[config.mk]
export PLATFORM = asap7
export DESIGN_NAME = iadder_vl_pipe
export DESIGN_NICKNAME = d
export VERILOG_FILES = /design/src/rtl/iadder_vl_pipe.sv
export SDC_FILE = /design/constraint.sdc
export NUM_CORES = 1
export LEC_CHECK = 0
export ABC_AREA = 1
export BUFFER_PORTS_ARGS = -buffer_cell BUFx2_ASAP7_75t_R
export CORE_MARGIN = 1
export CORE_UTILIZATION = 45
export CORNER = TC
export CTS_CLUSTER_DIAMETER = 25
export DETAILED_ROUTE_END_ITERATION = 7
export PLACE_DENSITY = 0.71
export SYNTH_ARGS = -nofsm -noshare
export SYNTH_HDL_FRONTEND = slang
export SYNTH_SLANG_ARGS = --single-unit
[constraint.sdc]
# times in ps, capacitances in fF
create_clock -name clk -period 1009 [get_ports clk]
set_input_delay 201.8 -clock clk [delete_from_list [all_inputs] [get_ports clk]]
set_output_delay 201.8 -clock clk [all_outputs]
set_load 1 [all_outputs]
[src/rtl/iadder_vl_pipe.sv]
// Variable-latency speculative adder: windowed approximate sum with predicted carries,
// optional one-shot correction to the exact sum, valid/ready handshake and error counter.
module iadder_vl_pipe #(
  parameter int W        = 16,
  parameter int L        = 6,
  parameter int K        = 3,
  parameter int CIN_MODE = 1,
  parameter int CORR_CYC = 1,
  parameter int CNT_W    = 16
) (
  input  logic             clk,
  input  logic             rst_n,
  input  logic             in_valid,
  output logic             in_ready,
  input  logic [W-1:0]     A,
  input  logic [W-1:0]     B,
  input  logic             exact_mode,
  output logic             out_valid,
  input  logic             out_ready,
  output logic [W-1:0]     SUM,
  output logic             ERR,
  output logic             CORR,
  input  logic             clr_cnt,
  output logic [CNT_W-1:0] ERR_CNT
);

  localparam int N  = (W - L + K - 1) / K + 1;
  localparam int CW = (CORR_CYC > 1) ? $clog2(CORR_CYC) : 1;

  localparam logic [1:0] S_IDLE = 2'd0;
  localparam logic [1:0] S_OUT  = 2'd1;
  localparam logic [1:0] S_CORR = 2'd2;

  function automatic logic [CNT_W-1:0] sat_inc(input logic [CNT_W-1:0] c);
    return (&c) ? c : c + 1'b1;
  endfunction

  logic [W-1:0]     approx_d;
  logic [W-1:0]     exact_d;
  logic             err_d;

  logic [1:0]       state;
  logic [CW-1:0]    corr_cnt;
  logic [W-1:0]     sum_p0;
  logic [W-1:0]     exact_p0;
  logic             err_p0;
  logic             corr_p0;
  logic [CNT_W-1:0] err_cnt;
  logic             accept;
  logic             hs_out;

  // Window 0 supplies the low L result bits with no carry-in.
  assign approx_d[L-1:0] = A[L-1:0] + B[L-1:0];

  // Upper windows: each adds L bits (clipped at the MSB) plus a guessed carry and keeps its top K bits.
  for (genvar i = 1; i < N; i++) begin : g_win
    localparam int LO  = i * K;
    localparam int WW  = (W - LO < L) ? W - LO : L;
    localparam int TW  = WW - (L - K);
    localparam int RLO = LO + L - K;
    logic cin;
    if (CIN_MODE == 1) begin : g_cin_a
      assign cin = A[(i-1)*K];
    end else begin : g_cin_zero
      assign cin = 1'b0;
    end
    assign approx_d[RLO +: TW] = TW'((A[LO +: WW] + B[LO +: WW] + WW'(cin)) >> (L - K));
  end

  assign exact_d = A + B;
  assign err_d   = (approx_d != exact_d);

  assign in_ready  = (state == S_IDLE) | ((state == S_OUT) & out_ready);
  assign accept    = in_valid & in_ready;
  assign hs_out    = (state == S_OUT) & out_ready;
  assign out_valid = (state == S_OUT);
  assign SUM       = sum_p0;
  assign ERR       = err_p0;
  assign CORR      = corr_p0;
  assign ERR_CNT   = err_cnt;

  // p0: operand results captured on accept; held until the output handshake
  always_ff @(posedge clk or negedge rst_n) begin
    if (!rst_n) begin
      state    <= S_IDLE;
      corr_cnt <= '0;
      sum_p0   <= '0;
      exact_p0 <= '0;
      err_p0   <= 1'b0;
      corr_p0  <= 1'b0;
      err_cnt  <= '0;
    end else begin
      case (state)
        S_IDLE, S_OUT: begin
          if (accept) begin
            sum_p0   <= approx_d;
            exact_p0 <= exact_d;
            err_p0   <= err_d;
            corr_p0  <= 1'b0;
            if (exact_mode & err_d) begin
              state    <= S_CORR;
              corr_cnt <= CW'(CORR_CYC - 1);
            end else begin
              state <= S_OUT;
            end
          end else if (hs_out) begin
            state <= S_IDLE;
          end
        end
        S_CORR: begin
          if (corr_cnt == '0) begin
            state   <= S_OUT;
            sum_p0  <= exact_p0;
            corr_p0 <= 1'b1;
          end else begin
            corr_cnt <= corr_cnt - 1'b1;
          end
        end
        default: state <= S_IDLE;
      endcase

      if (clr_cnt)
        err_cnt <= '0;
      else if (hs_out & err_p0)
        err_cnt <= sat_inc(err_cnt);
    end
  end

endmodule

# Word level (Yosys, flattened, before mapping)
# Cells that the tools add are included.
# totals
inputBits,38
elab_cells,60
regBits,53
# op_classes
n_eq_ne,8
n_mux,18
n_reduce_logical,10
addsub,12
bitwise,5
# ops
operator,count
$mux 16,5
$pmux 16 s2,1
$add 6x6->6,4
$add 6x1->6,3
$add 16x1->16 const B,1
$add 16x16->16,1
$ne 16x16->1,1
$reduce_and 16->1,1
$mux 2,4
$ne 2x2->1 const B,4
$reduce_and 2->1,3
$reduce_and 3->1,2
$mux 1,5
$add 4x1->4,1
$add 4x4->4,1
$and 1x1->1,4
$pmux 1 s2,2
$pmux 2 s2,1
$reduce_bool 2->1,2
$ne 3x3->1 const B,1
$eq 2x1->1 const B,1
$eq 2x2->1 const B,1
$logic_not 2->1,1
$reduce_or 2->1,1
other kinds (2),2

# Depth between registers and ports, before layout
# Gate-level depths: netlist of run 1.
# depth
depth_word,7
mapped_depth,14
mapped_depth_nobuf,14

# Least setup slack after synthesis of run 1
# No wires, ideal clock.
# synth_path
path_kind,input to register
start,input A[0]
end,register exact_p0[14]
arrival_ps,426.9
n_path_buf,0
setup_time_ps,26.9
path_stages,12
path_slack_ps,555.2
required_time_ps,982.1
path_cell_list,NAND2x1 -> INVx1 -> FAx1 -> INVx1 -> NAND2x1 -> AOI21x1 -> NAND2x1 -> NAND2x1 -> NAND2x1 -> AND3x1 -> OAI21x1 -> OAI21x1
# synth_between
elab_chain_len,1
# synth_rtl
element,line_no,text
"start, declared",15,"input logic [W-1:0] A,"
$add 16x16->16,70,assign exact_d = A + B;
"end signal, assigned",97,exact_p0 <= exact_d;
"end, declared",45,logic [W-1:0] exact_p0;
# Every way passes these cells.
# A chain may end at the register's enable or synchronous reset.

# Final worst setup path of run 1
# layout_path
start,input out_ready
end,output in_ready
# layout_between
elab_chain_len,2
# layout_rtl
element,line_no,text
"start, declared",19,"input logic out_ready,"
$and 1x1->1,73,assign in_ready = (state == S_IDLE) | ((state == S_OUT) & out_ready);
$or 1x1->1,73,
"end, declared",14,"output logic in_ready,"
# Every way passes these cells.

==> results of run 1 <==
-- Yosys cell counts, types with 12 or more instances --
cell type / number / share of area, %
NOR2x1: 49 / 7.4
AOI21x1: 23 / 4.6
AND2x2: 14 / 2.1
AO21x1: 35 / 5.3
DFFASRHQNx1: 52 / 34
OAI21x1: 24 / 4.9
OA21x2: 23 / 4.1
AND3x1: 21 / 3.2
NAND2x1: 51 / 7.7
XOR2x2: 24 / 6.7
INVx1: 84 / 6.4
AO221x1: 12 / 3.0
-- cell families (layout without fill, tap and decap cells) --
kind of cell | count (synthesis) | after routing | synth area share, %
AOI/OAI and AO/OA | 124 | 124 | 23.6
DFF | 52 | 52 | 34.2
and+or+nand+nor | 154 | 154 | 24.8
buffers and inverters | 99 | 170 | 8.39
xor gates and xnor gates | 31 | 31 | 8.62
other | 1 | 52 | 0.0758
adders and majority gates | 1 | 1 | 0.354
-- per-stage QoR --
step                      util (%)  cells
after detailed placement      53.5    658
after global routing          54.1    666
final                         54.1    666
after floorplan                  -    513
after global placement        53.5    658
after CTS                     54.1    666
-- state kept, by name (all words and copies together) (netlist names) --
name,flops
CORR,1
ERR,1
ERR_CNT,16
SUM,16
exact_p0,16
state,2
-- power by group through the flow --
| stage | Clock (mW) | Sequential (mW) | Combinational (mW) |
|---|---|---|---|
| global route | 0.0338 | 0.0770 | 0.0950 |
| global placement | 0 | 0.0777 | 0.0890 |
| finish | 0.0314 | 0.0762 | 0.0892 |
| floorplan | 0 | 0.0762 | 0.0702 |
| detailed placement | 0 | 0.0778 | 0.0900 |
| CTS | 0.0321 | 0.0762 | 0.0901 |
-- how the worst min path moves through the flow --
| stage | endpoint | slack, ps | cells after the start |
|---|---|---|---|
| 2_1_floorplan | exact_p0[14] | 55 | 1 |
| 3_3_place_gp | exact_p0[14] | 57 | 1 |
| 3_5_place_dp | exact_p0[14] | 58 | 1 |
| 4_1_cts | exact_p0[14] | 57 | 1 |
| 5_1_grt | exact_p0[14] | 59 | 1 |
| 6_report | exact_p0[14] | 57 | 1 |
-- layer usage --
metal  GRT usage [%]  vias to the layer above  routed length [um]
M5              2.25                        0                  34
M4              2.15                       38                  91
M3              16.3                      196                 541
M6                 0                        0                   0
M2              16.6                     2287                 396
M7                 0                        -                   0
M1                 -                     1666                   -
-- critical path: cells and delay by family --
family          cells  cell delay [ps]
buf+inv             4               66
compound gates      1               22
-- area by class of cell --
type / instances / area, um2 / share of cell area, %
clock buffer: 6 / 0.583 / 0.862
clock inverter: 2 / 0.190 / 0.280
inverter: 89 / 4.04 / 5.97
multi-input combinational: 310 / 33.1 / 49.0
sequential: 52 / 19.7 / 29.2
tap: 82 / 2.39 / 3.54
tie: 52 / 2.27 / 3.36
timing repair buffer: 73 / 5.32 / 7.87
==> out/metrics.yaml, run 1 <==
floorplan:
  die_h_um: 13.3
  die-area_um2: 178
  start_util_pct: 46.2
  io_pins: 74
  row_count: 41
  core_um2: 125
  die_w_um: 13.3
cells_and_area:
  finalNetCount: 622
  syn2layout_area_growth_pct: 17.2
  mostFrequentLayoutCell: "INVx1"
  mostFrequentLayoutCells: "84 x INVx1, 74 x BUFx2, 52 x DFFASRHQNx1, 52 x TIEHIx1, 51 x NAND2x1"
  antennaDiodeCount: 0
  final_area_um2: 67.6
  num-fill-cells: 710
  drive_gt1_share_pct: 27.9
logic_synthesis:
  async_reset_ff_share_pct: 100
  syn_area_um2: 57.7
  synth_cell_types: 30
  synth_seq_cells: 52
  ys_seq_area_share_pct: 34.2
  yosys_warnings: 1
  synth_area_per_cell_um2: 0.125
  syn_inst: 462
  ys.flop_type: "DFFASRHQNx1"
timing:
  drv_slew: 0
  hold_viol: 0
  period_minus_slack_ps: 492
  fmax_mhz: 2030
  fin_setup_tns_ps: 0
  tightest_slew_ps: 232
  slew_headroom_pct: 27.4
  setup_slack_ps: 517
  rsz0062_at_grt: "no"
  fin_hold_ws_ps: 56.6
  final-setup-viol-count: 0
  finClkSkew_ps: 4.17
  finalCritPeriodShare_pct: 48.8
drt:
  routed_wl_um: 1060
  first_pass_iters: 2
  vias: 4187
  postRouteAntennaNets: 0
  drc: 0
  wire_per_inst_um: 1.60
  viasPerCell: 6.29
  drt_iter0_markers: 73
cts:
  htreeDepth: 2
  clk_latency_ps: 60
  cts_tree: "done"
  postCtsHoldBufs: 0
  cts.path.max_buffers: 2
  clockRootBuffer: "BUFx4"
  clk_pin_slew_ps: 29
  cts_resized: 0
  cts_num_sinks: 52
  cts-buffers-inserted: 5
  postCtsSetupBuffers: 0
worst_setup_path:
  reg2regPathDepth: 8
  slowest_stage: "BUFx2"
  cp.arrival_ps: 291
  path_cells: "BUFx2 > INVx1 > AO21x1 > INVx1 > BUFx2"
  setup.worst_path.end_class: "output pin"
  crit_start: "out_ready"
  cp_max_fo: 3
  startpoint_type: "primary input"
  cp_slowest_stage_delay_ps: 22
  critPathKind: "primary input to output pin"
  crit_end: "in_ready"
  crit_required_ps: 807
  worstReg2RegEnd: "SUM[5]"
  reg2reg_from: "state[0]"
  r2r_slack_ps: 577
pwr:
  p_leak_nw: 43.2
  p_comb_share_pct: 45.3
  pwr-share-seq_pct: 38.7
  p_total_mw: 0.197
  ir_worst_vdd_uv: 1560
  p_sw_mw: 0.0755
  clockPowerShare_pct: 16.0
  p_sw_share_pct: 38.4
  power_density_mw_per_mm2: 2910
  cellInternalPower_mw: 0.121
run:
  cap_viol_max_count: 0
outcome:
  status: "completed"
grt:
  grt_max_degree: 53
  track_usage_pct: 7.65
  grt-ovfl-total: 0
  grt_pass1_wl_um: 1820
  grt_pass1_vias: 4100
placed_design:
  place_congestion: 0.520
  dpl.hpwl_um: 876
  placed_cell_area_um2: 66.8
  place_ws_ps: 476
  io_buffers: 73
min_path:
  holdCritStartpoint: "exact_p0[14]"
  hold_path.class: "register to register"
No activity file was read; power rests on OpenSTA's default activity.
==> run 2, diff against run 1 <==
--- a/config.mk
+++ b/config.mk
@@ -5,14 +5,14 @@
 export SDC_FILE = /design/constraint.sdc
 export NUM_CORES = 1
 export LEC_CHECK = 0
-export ABC_AREA = 1
+export ABC_AREA = 0
 export BUFFER_PORTS_ARGS = -buffer_cell BUFx2_ASAP7_75t_R
 export CORE_MARGIN = 1
 export CORE_UTILIZATION = 45
 export CORNER = TC
 export CTS_CLUSTER_DIAMETER = 25
 export DETAILED_ROUTE_END_ITERATION = 7
-export PLACE_DENSITY = 0.71
+export PLACE_DENSITY = 0.74
 export SYNTH_ARGS = -nofsm -noshare
 export SYNTH_HDL_FRONTEND = slang
 export SYNTH_SLANG_ARGS = --single-unit
==> constraint.sdc (replaced) <==
# times in ps, capacitances in fF
create_clock -name clk -period 410 [get_ports clk]
set_input_delay 82 -clock clk [delete_from_list [all_inputs] [get_ports clk]]
set_output_delay 82 -clock clk [all_outputs]
set_load 1 [all_outputs]
==> run 2 against run 1 <==
Against the previous run:
- clock power increased to 2.7 times the previous value
- combinational power increased to 2.6 times the previous value
- final area decreased by 4.9%
- non-clock buffer count increased by 2
- die area decreased by 5.1%
- sequential cell count unchanged
- sequential share of layout area increased by 1.5 points
- critical path type is now register to register
- critical endpoint is now ERR_CNT[8]
- largest cell class unchanged
==> out/metrics.yaml, run 2 <==
outcome:
  status: "completed"
logic_synthesis:
  syn_inst: 379
  synth_top_area_share_pct: 36.4
  netlist_top_cells_count: "52 x DFFASRHQNx1, 41 x INVx1, 30 x AO21x1, 30 x XOR2x2, 29 x AND2x2"
  synth_area_per_cell_um2: 0.143
  synth_seq_cells: 52
  syn_area_um2: 54.2
  yosys.cell_count.top_type: "DFFASRHQNx1"
  yosys_warnings: 1
  ys_seq_area_share_pct: 36.4
  async_reset_ff_share_pct: 100
  synth_top_area_cell: "DFFASRHQNx1"
  ys.flop_type: "DFFASRHQNx1"
  synthTopCellsByArea: "DFFASRHQNx1 36%, XOR2x2 8.9%, AO21x1 4.8%"
  synth_cell_types: 36
timing:
  finalCritPeriodShare_pct: 81.4
  fin_setup_tns_ps: 0
  rsz0062_at_grt: "no"
  setup_slack_ps: 76.3
  fmax_mhz: 3000
  drv_slew: 0
  final-setup-viol-count: 0
  fin_hold_ws_ps: 34.1
  tightest_slew_ps: 225
  finClkSkew_ps: 4.38
  slew_headroom_pct: 29.8
  hold_viol: 0
  period_minus_slack_ps: 334
pwr:
  ir_worst_vdd_uv: 3120
  power_density_mw_per_mm2: 8210
  p_sw_share_pct: 35.6
  cellInternalPower_mw: 0.340
  pwr-share-seq_pct: 40.9
  p_leak_nw: 43.3
  p_sw_mw: 0.188
  clockPowerShare_pct: 15.8
  p_comb_share_pct: 43.3
  p_total_mw: 0.528
floorplan:
  row_count: 40
  die_h_um: 13.0
  die_w_um: 13.0
  core_um2: 118
  die-area_um2: 168
  start_util_pct: 46.0
  io_pins: 74
cells_and_area:
  mostFrequentLayoutCells: "73 x BUFx2, 52 x DFFASRHQNx1, 52 x TIEHIx1, 41 x INVx1"
  antennaDiodeCount: 0
  finalNetCount: 540
  syn2layout_area_growth_pct: 18.6
  fin_cells: 582
  drive_gt1_share_pct: 43.6
  mostFrequentLayoutCell: "BUFx2"
worst_setup_path:
  setup.worst_path.end_class: "register"
  cp_max_fo: 5
  path_depth: 7
  crit_required_ps: 454
  reg2reg_from: "ERR_CNT[3]"
  cp_slowest_stage_delay_ps: 78
  path_cells: "OR4x1 > OR4x1 > OAI21x1 > OR3x1 > OR2x2 > XNOR2x2 > NOR2x1"
  startpoint_type: "register"
  path_common_cell: "OR4x1"
  critPathKind: "register to register"
  slowest_stage: "DFFASRHQNx1"
  cp.arrival_ps: 377
  path_delay_family: "simple AND/OR/NAND/NOR gates"
  crit_start: "ERR_CNT[3]"
  reg2regPathDepth: 7
  cp_num_buf_inv: 0
placed_design:
  io_buffers: 73
  dpl.hpwl_um: 805
  placed_cells: 574
  place_congestion: 0.518
  place_ws_ps: 22.5
cts:
  cts_num_sinks: 52
  postCtsSetupBuffers: 0
  htreeDepth: 2
  clk_latency_ps: 59
  postCtsHoldBufs: 0
  cts-buffers-inserted: 5
  clockRootBuffer: "BUFx4"
  cts_tree: "done"
  cts.path.max_buffers: 2
  clk_pin_slew_ps: 29
  cts_resized: 0
drt:
  first_pass_iters: 3
  top_layer_used: "M5"
  wire_per_inst_um: 1.72
  postRouteAntennaNets: 0
  vias: 3759
  dr_wl_m4_um: 88
  wl_m2_um: 389
  drt_iter0_markers: 84
  drc: 0
  dr_wl_m3_um: 494
  routed_wl_um: 999
  viasPerCell: 6.46
grt:
  grt_pass1_vias: 3691
  track_usage_pct: 7.44
  grt_pass1_wl_um: 1660
  grt-ovfl-total: 0
  grt_max_degree: 53
min_path:
  hold_depth: 2
  holdCritStartpoint: "clr_cnt"
  hold_path.class: "primary input to register"
run:
  cap_viol_max_count: 0
run 2: changes by cell type in the layout (fill, tap and decap cells not counted), moves of 8 or more:
cell	delta
AOI21x1	-16
MAJx2	+19
INVx1	-43
AO221x1	-8
AND2x2	+15
NOR2x1	-42
OAI22x1	+12
OAI21x1	-15
NAND2x1	-30
OR3x1	+11
OR2x2	+10
run 2: cell families after synthesis:
logic type / after synthesis / synth area share (%)
buf+inv: 52 / 4.84
compound gates: 98 / 21.5
xor+xnor: 44 / 13.0
simple gates: 112 / 19.3
fa+ha+maj: 20 / 4.97
flops: 52 / 36.4
other cells: 1 / 0.0807
run 2: path summary, 6_finish.rpt:
kind | slack (ps) | to
hold / removal | 34 | ERR_CNT[9]
hold reg to reg | 55 | SUM[1]
setup reg to reg | 76 | ERR_CNT[8]
setup / recovery | 76 | ERR_CNT[8]
min in group asynchronous | 65 | ERR_CNT[11]
max in group asynchronous | 303 | SUM[11]
run 2: area by class of cell:
cell class                      instances  area (um2)
Tie cell                               52        2.27
Fill cell                             663        53.5
Sequential cell                        52        19.7
Tap cell                               80        2.33
Timing Repair Buffer                   75        5.50
Clock inverter                          2       0.160
Clock buffer                            6       0.714
Inverter                               41        1.79
Multi-Input combinational cell        274        31.8
run 2: per-stage QoR:
step	cell area (um2)	utilization, %
finish	64.3	54.6
global route	64.3	54.6
CTS	64.3	54.6
detailed placement	63.5	53.9
global placement	63.5	53.9
floorplan	56.5	-
run 2: power by group through the flow:
stage	Sequential [mW]	Combinational, mW	Clock [mW]
after global placement	0.220	0.228	0
final	0.216	0.229	0.0834
after CTS	0.216	0.231	0.0848
after global routing	0.219	0.241	0.0888
after detailed placement	0.221	0.230	0
after floorplan	0.215	0.177	0
run 2: worst reg2reg max path, stage by stage (launching register included):
cell,delay (ps)
DFFASRHQNx1,78
OR4x1,48
OR4x1,48
OAI21x1,31
OR3x1,39
OR2x2,30
XNOR2x2,36
NOR2x1,11
run 2: per-layer routing:
| layer | global-route usage, % | up-vias |
|---|---|---|
| M7 | 0 | - |
| M6 | 0 | 0 |
| M5 | 1.88 | 0 |
| M4 | 2.27 | 29 |
| M3 | 15.5 | 180 |
| M2 | 16.7 | 2064 |
| M1 | - | 1486 |
==> run 3, diff against run 2 <==
==> constraint.sdc (replaced) <==
# times in ps, capacitances in fF
create_clock -name clk -period 269 [get_ports clk]
set_input_delay 53.8 -clock clk [delete_from_list [all_inputs] [get_ports clk]]
set_output_delay 53.8 -clock clk [all_outputs]
set_load 1 [all_outputs]
==> run 3 against run 2 <==
Against the previous run:
- maximum frequency grew 14%
- clock skew shrank 0.30 ps
- critical path type unchanged
- global-route usage grew 0.62 points
- sequential share of layout area shrank 4.2 points
- largest power group unchanged
- largest cell class unchanged
- the flow now finishes with violations (negative setup slack)
==> out/metrics.yaml, run 3 (synthesis gave the netlist of run 2 again) <==
outcome:
  status: "finished, violations left"
  violations: "negative setup slack"
pwr:
  ir_worst_vdd_uv: 4870
  p_sw_share_pct: 34.7
  p_sw_mw: 0.301
  pwr-share-seq_pct: 37.6
  p_leak_nw: 59.3
  power_density_mw_per_mm2: 11600
  clockPowerShare_pct: 14.6
  p_comb_share_pct: 47.8
  cellInternalPower_mw: 0.568
  p_total_mw: 0.869
cells_and_area:
  finalNetCount: 647
  mostFrequentLayoutCells: "103 x BUFx3, 71 x BUFx2, 52 x DFFASRHQNx1, 52 x TIEHIx1, 41 x INVx1"
  syn2layout_area_growth_pct: 37.7
  drive_gt1_share_pct: 54.0
  final_area_um2: 74.7
  mostFrequentLayoutCell: "BUFx3"
  antennaDiodeCount: 0
cts:
  clk_pin_slew_ps: 28
  htreeDepth: 2
  clockRootBuffer: "BUFx4"
  cts-buffers-inserted: 5
  cts.path.max_buffers: 2
  cts_tree: "done"
  clk_latency_ps: 59
  cts_num_sinks: 52
grt:
  grt-ovfl-total: 0
  grt_max_degree: 42
  grt_pass1_vias: 4114
  track_usage_pct: 8.06
  grt_pass1_wl_um: 1800
worst_setup_path:
  startpoint_type: "register"
  cp.arrival_ps: 337
  slowest_stage: "DFFASRHQNx1"
  path_common_cell: "OR4x1"
  cp_slowest_stage_delay_ps: 66
  setup.worst_path.end_class: "register"
  critPathKind: "register to register"
  cp_max_fo: 4
  crit_required_ps: 312
  path_cells: "OR4x1 > OR4x1 > OR4x1 > BUFx3 > XNOR2x2 > AND2x2"
timing:
  fmax_mhz: 3400
  drv_slew: 0
  finalCritPeriodShare_pct: 109
  hold_viol: 0
  period_minus_slack_ps: 294
  final-setup-viol-count: 12
  slew_headroom_pct: 70.8
  finClkSkew_ps: 4.08
  rsz0062_at_grt: "yes"
  setup_slack_ps: -24.9
  tightest_slew_ps: 93.5
drt:
  drt_iter0_markers: 77
  wire_per_inst_um: 1.58
  routed_wl_um: 1090
  drc: 0
  postRouteAntennaNets: 0
  first_pass_iters: 4
  viasPerCell: 6.09
  vias: 4198
floorplan:
  row_count: 40
  die_h_um: 13.0
  die_w_um: 13.0
  core_um2: 118
  io_pins: 74
  die-area_um2: 168
  start_util_pct: 46.0
placed_design:
  place_ws_ps: -64.0
  placed_cell_area_um2: 72.6
  place_congestion: 0.538
  io_buffers: 73
  dpl.hpwl_um: 910
run:
  cap_viol_max_count: 0
min_path:
  hold_path.class: "primary input to async pin"
[run 3: changes by cell type in the layout (fill, tap and decap cells not counted), sizes merged]
cell / previous run / this run
BUF: 81 / 188
[run 3: per-stage QoR]
step | TNS [ps] | hold slack [ps] | utilization (%) | cells
floorplan | -432 | 32.6 | - | 430
global placement | -902 | 56.7 | 61.6 | 672
detailed placement | -976 | 57.0 | 61.6 | 672
CTS | -166 | 5.16 | 62.8 | 684
global route | -247 | 4.73 | 63.4 | 689
finish | -171 | 7.34 | 63.4 | 689
[run 3: layout make-up]
class / count / area [um2]
multi-input combinational: 274 / 32.1
clock inverter: 2 / 0.160
clock buffer: 6 / 0.714
tie: 52 / 2.27
sequential: 52 / 19.7
fill: 626 / 43.1
timing repair buffer: 182 / 15.5
tap: 80 / 2.33
inverter: 41 / 1.79
[run 3: what timing repair did]
| item | 4_1_cts | 5_1_grt |
|---|---|---|
| gates cloned | 0 | 0 |
| resized for setup | 1 | 8 |
| hold buffers | 1 | 0 |
| endpoints found under the setup margin | 13 | 26 |
| setup buffers | 3 | 5 |
| endpoints found under the hold margin | 11 | 0 |
| pin swaps | 8 | 17 |
[run 3: layer usage]
layer,global-route usage [%],part of all wire [%],routed length [um],vias up
M1,-,-,-,1700
M2,17.0,35,383,2285
M3,17.8,53,574,182
M4,2.18,8.7,95,31
M5,2.13,2.9,32,0
M6,0,0,0,0
M7,0,0,0,-
[run 3: worst paths after layout]
kind                                endpoint  depth (start not counted)  slack, ps       start
worst min register to register        SUM[0]                          1         55      SUM[0]
max in group asynchronous       exact_p0[11]                          3        190       rst_n
min in group clk                  ERR_CNT[9]                          2          8     clr_cnt
worst max-delay path             ERR_CNT[10]                          6        -25  ERR_CNT[2]
worst min-delay path             ERR_CNT[12]                          2          7       rst_n
worst max register to register   ERR_CNT[10]                          6        -25  ERR_CNT[2]
[run 3: power by group through the flow]
stage | registers [mW] | clock network, mW | logic [mW]
floorplan | 0.328 | 0 | 0.274
detailed placement | 0.334 | 0 | 0.407
global route | 0.331 | 0.136 | 0.435
global placement | 0.332 | 0 | 0.403
finish | 0.327 | 0.127 | 0.415
CTS | 0.327 | 0.129 | 0.412
[run 3: critical path: cells and delay by family, from the launching register on]
| family | cells | cell delay [ps] |
|---|---|---|
| XOR/XNOR | 1 | 29 |
| flip-flops | 1 | 66 |
| buffers and inverters | 1 | 26 |
| AND/OR/NAND/NOR | 4 | 156 |
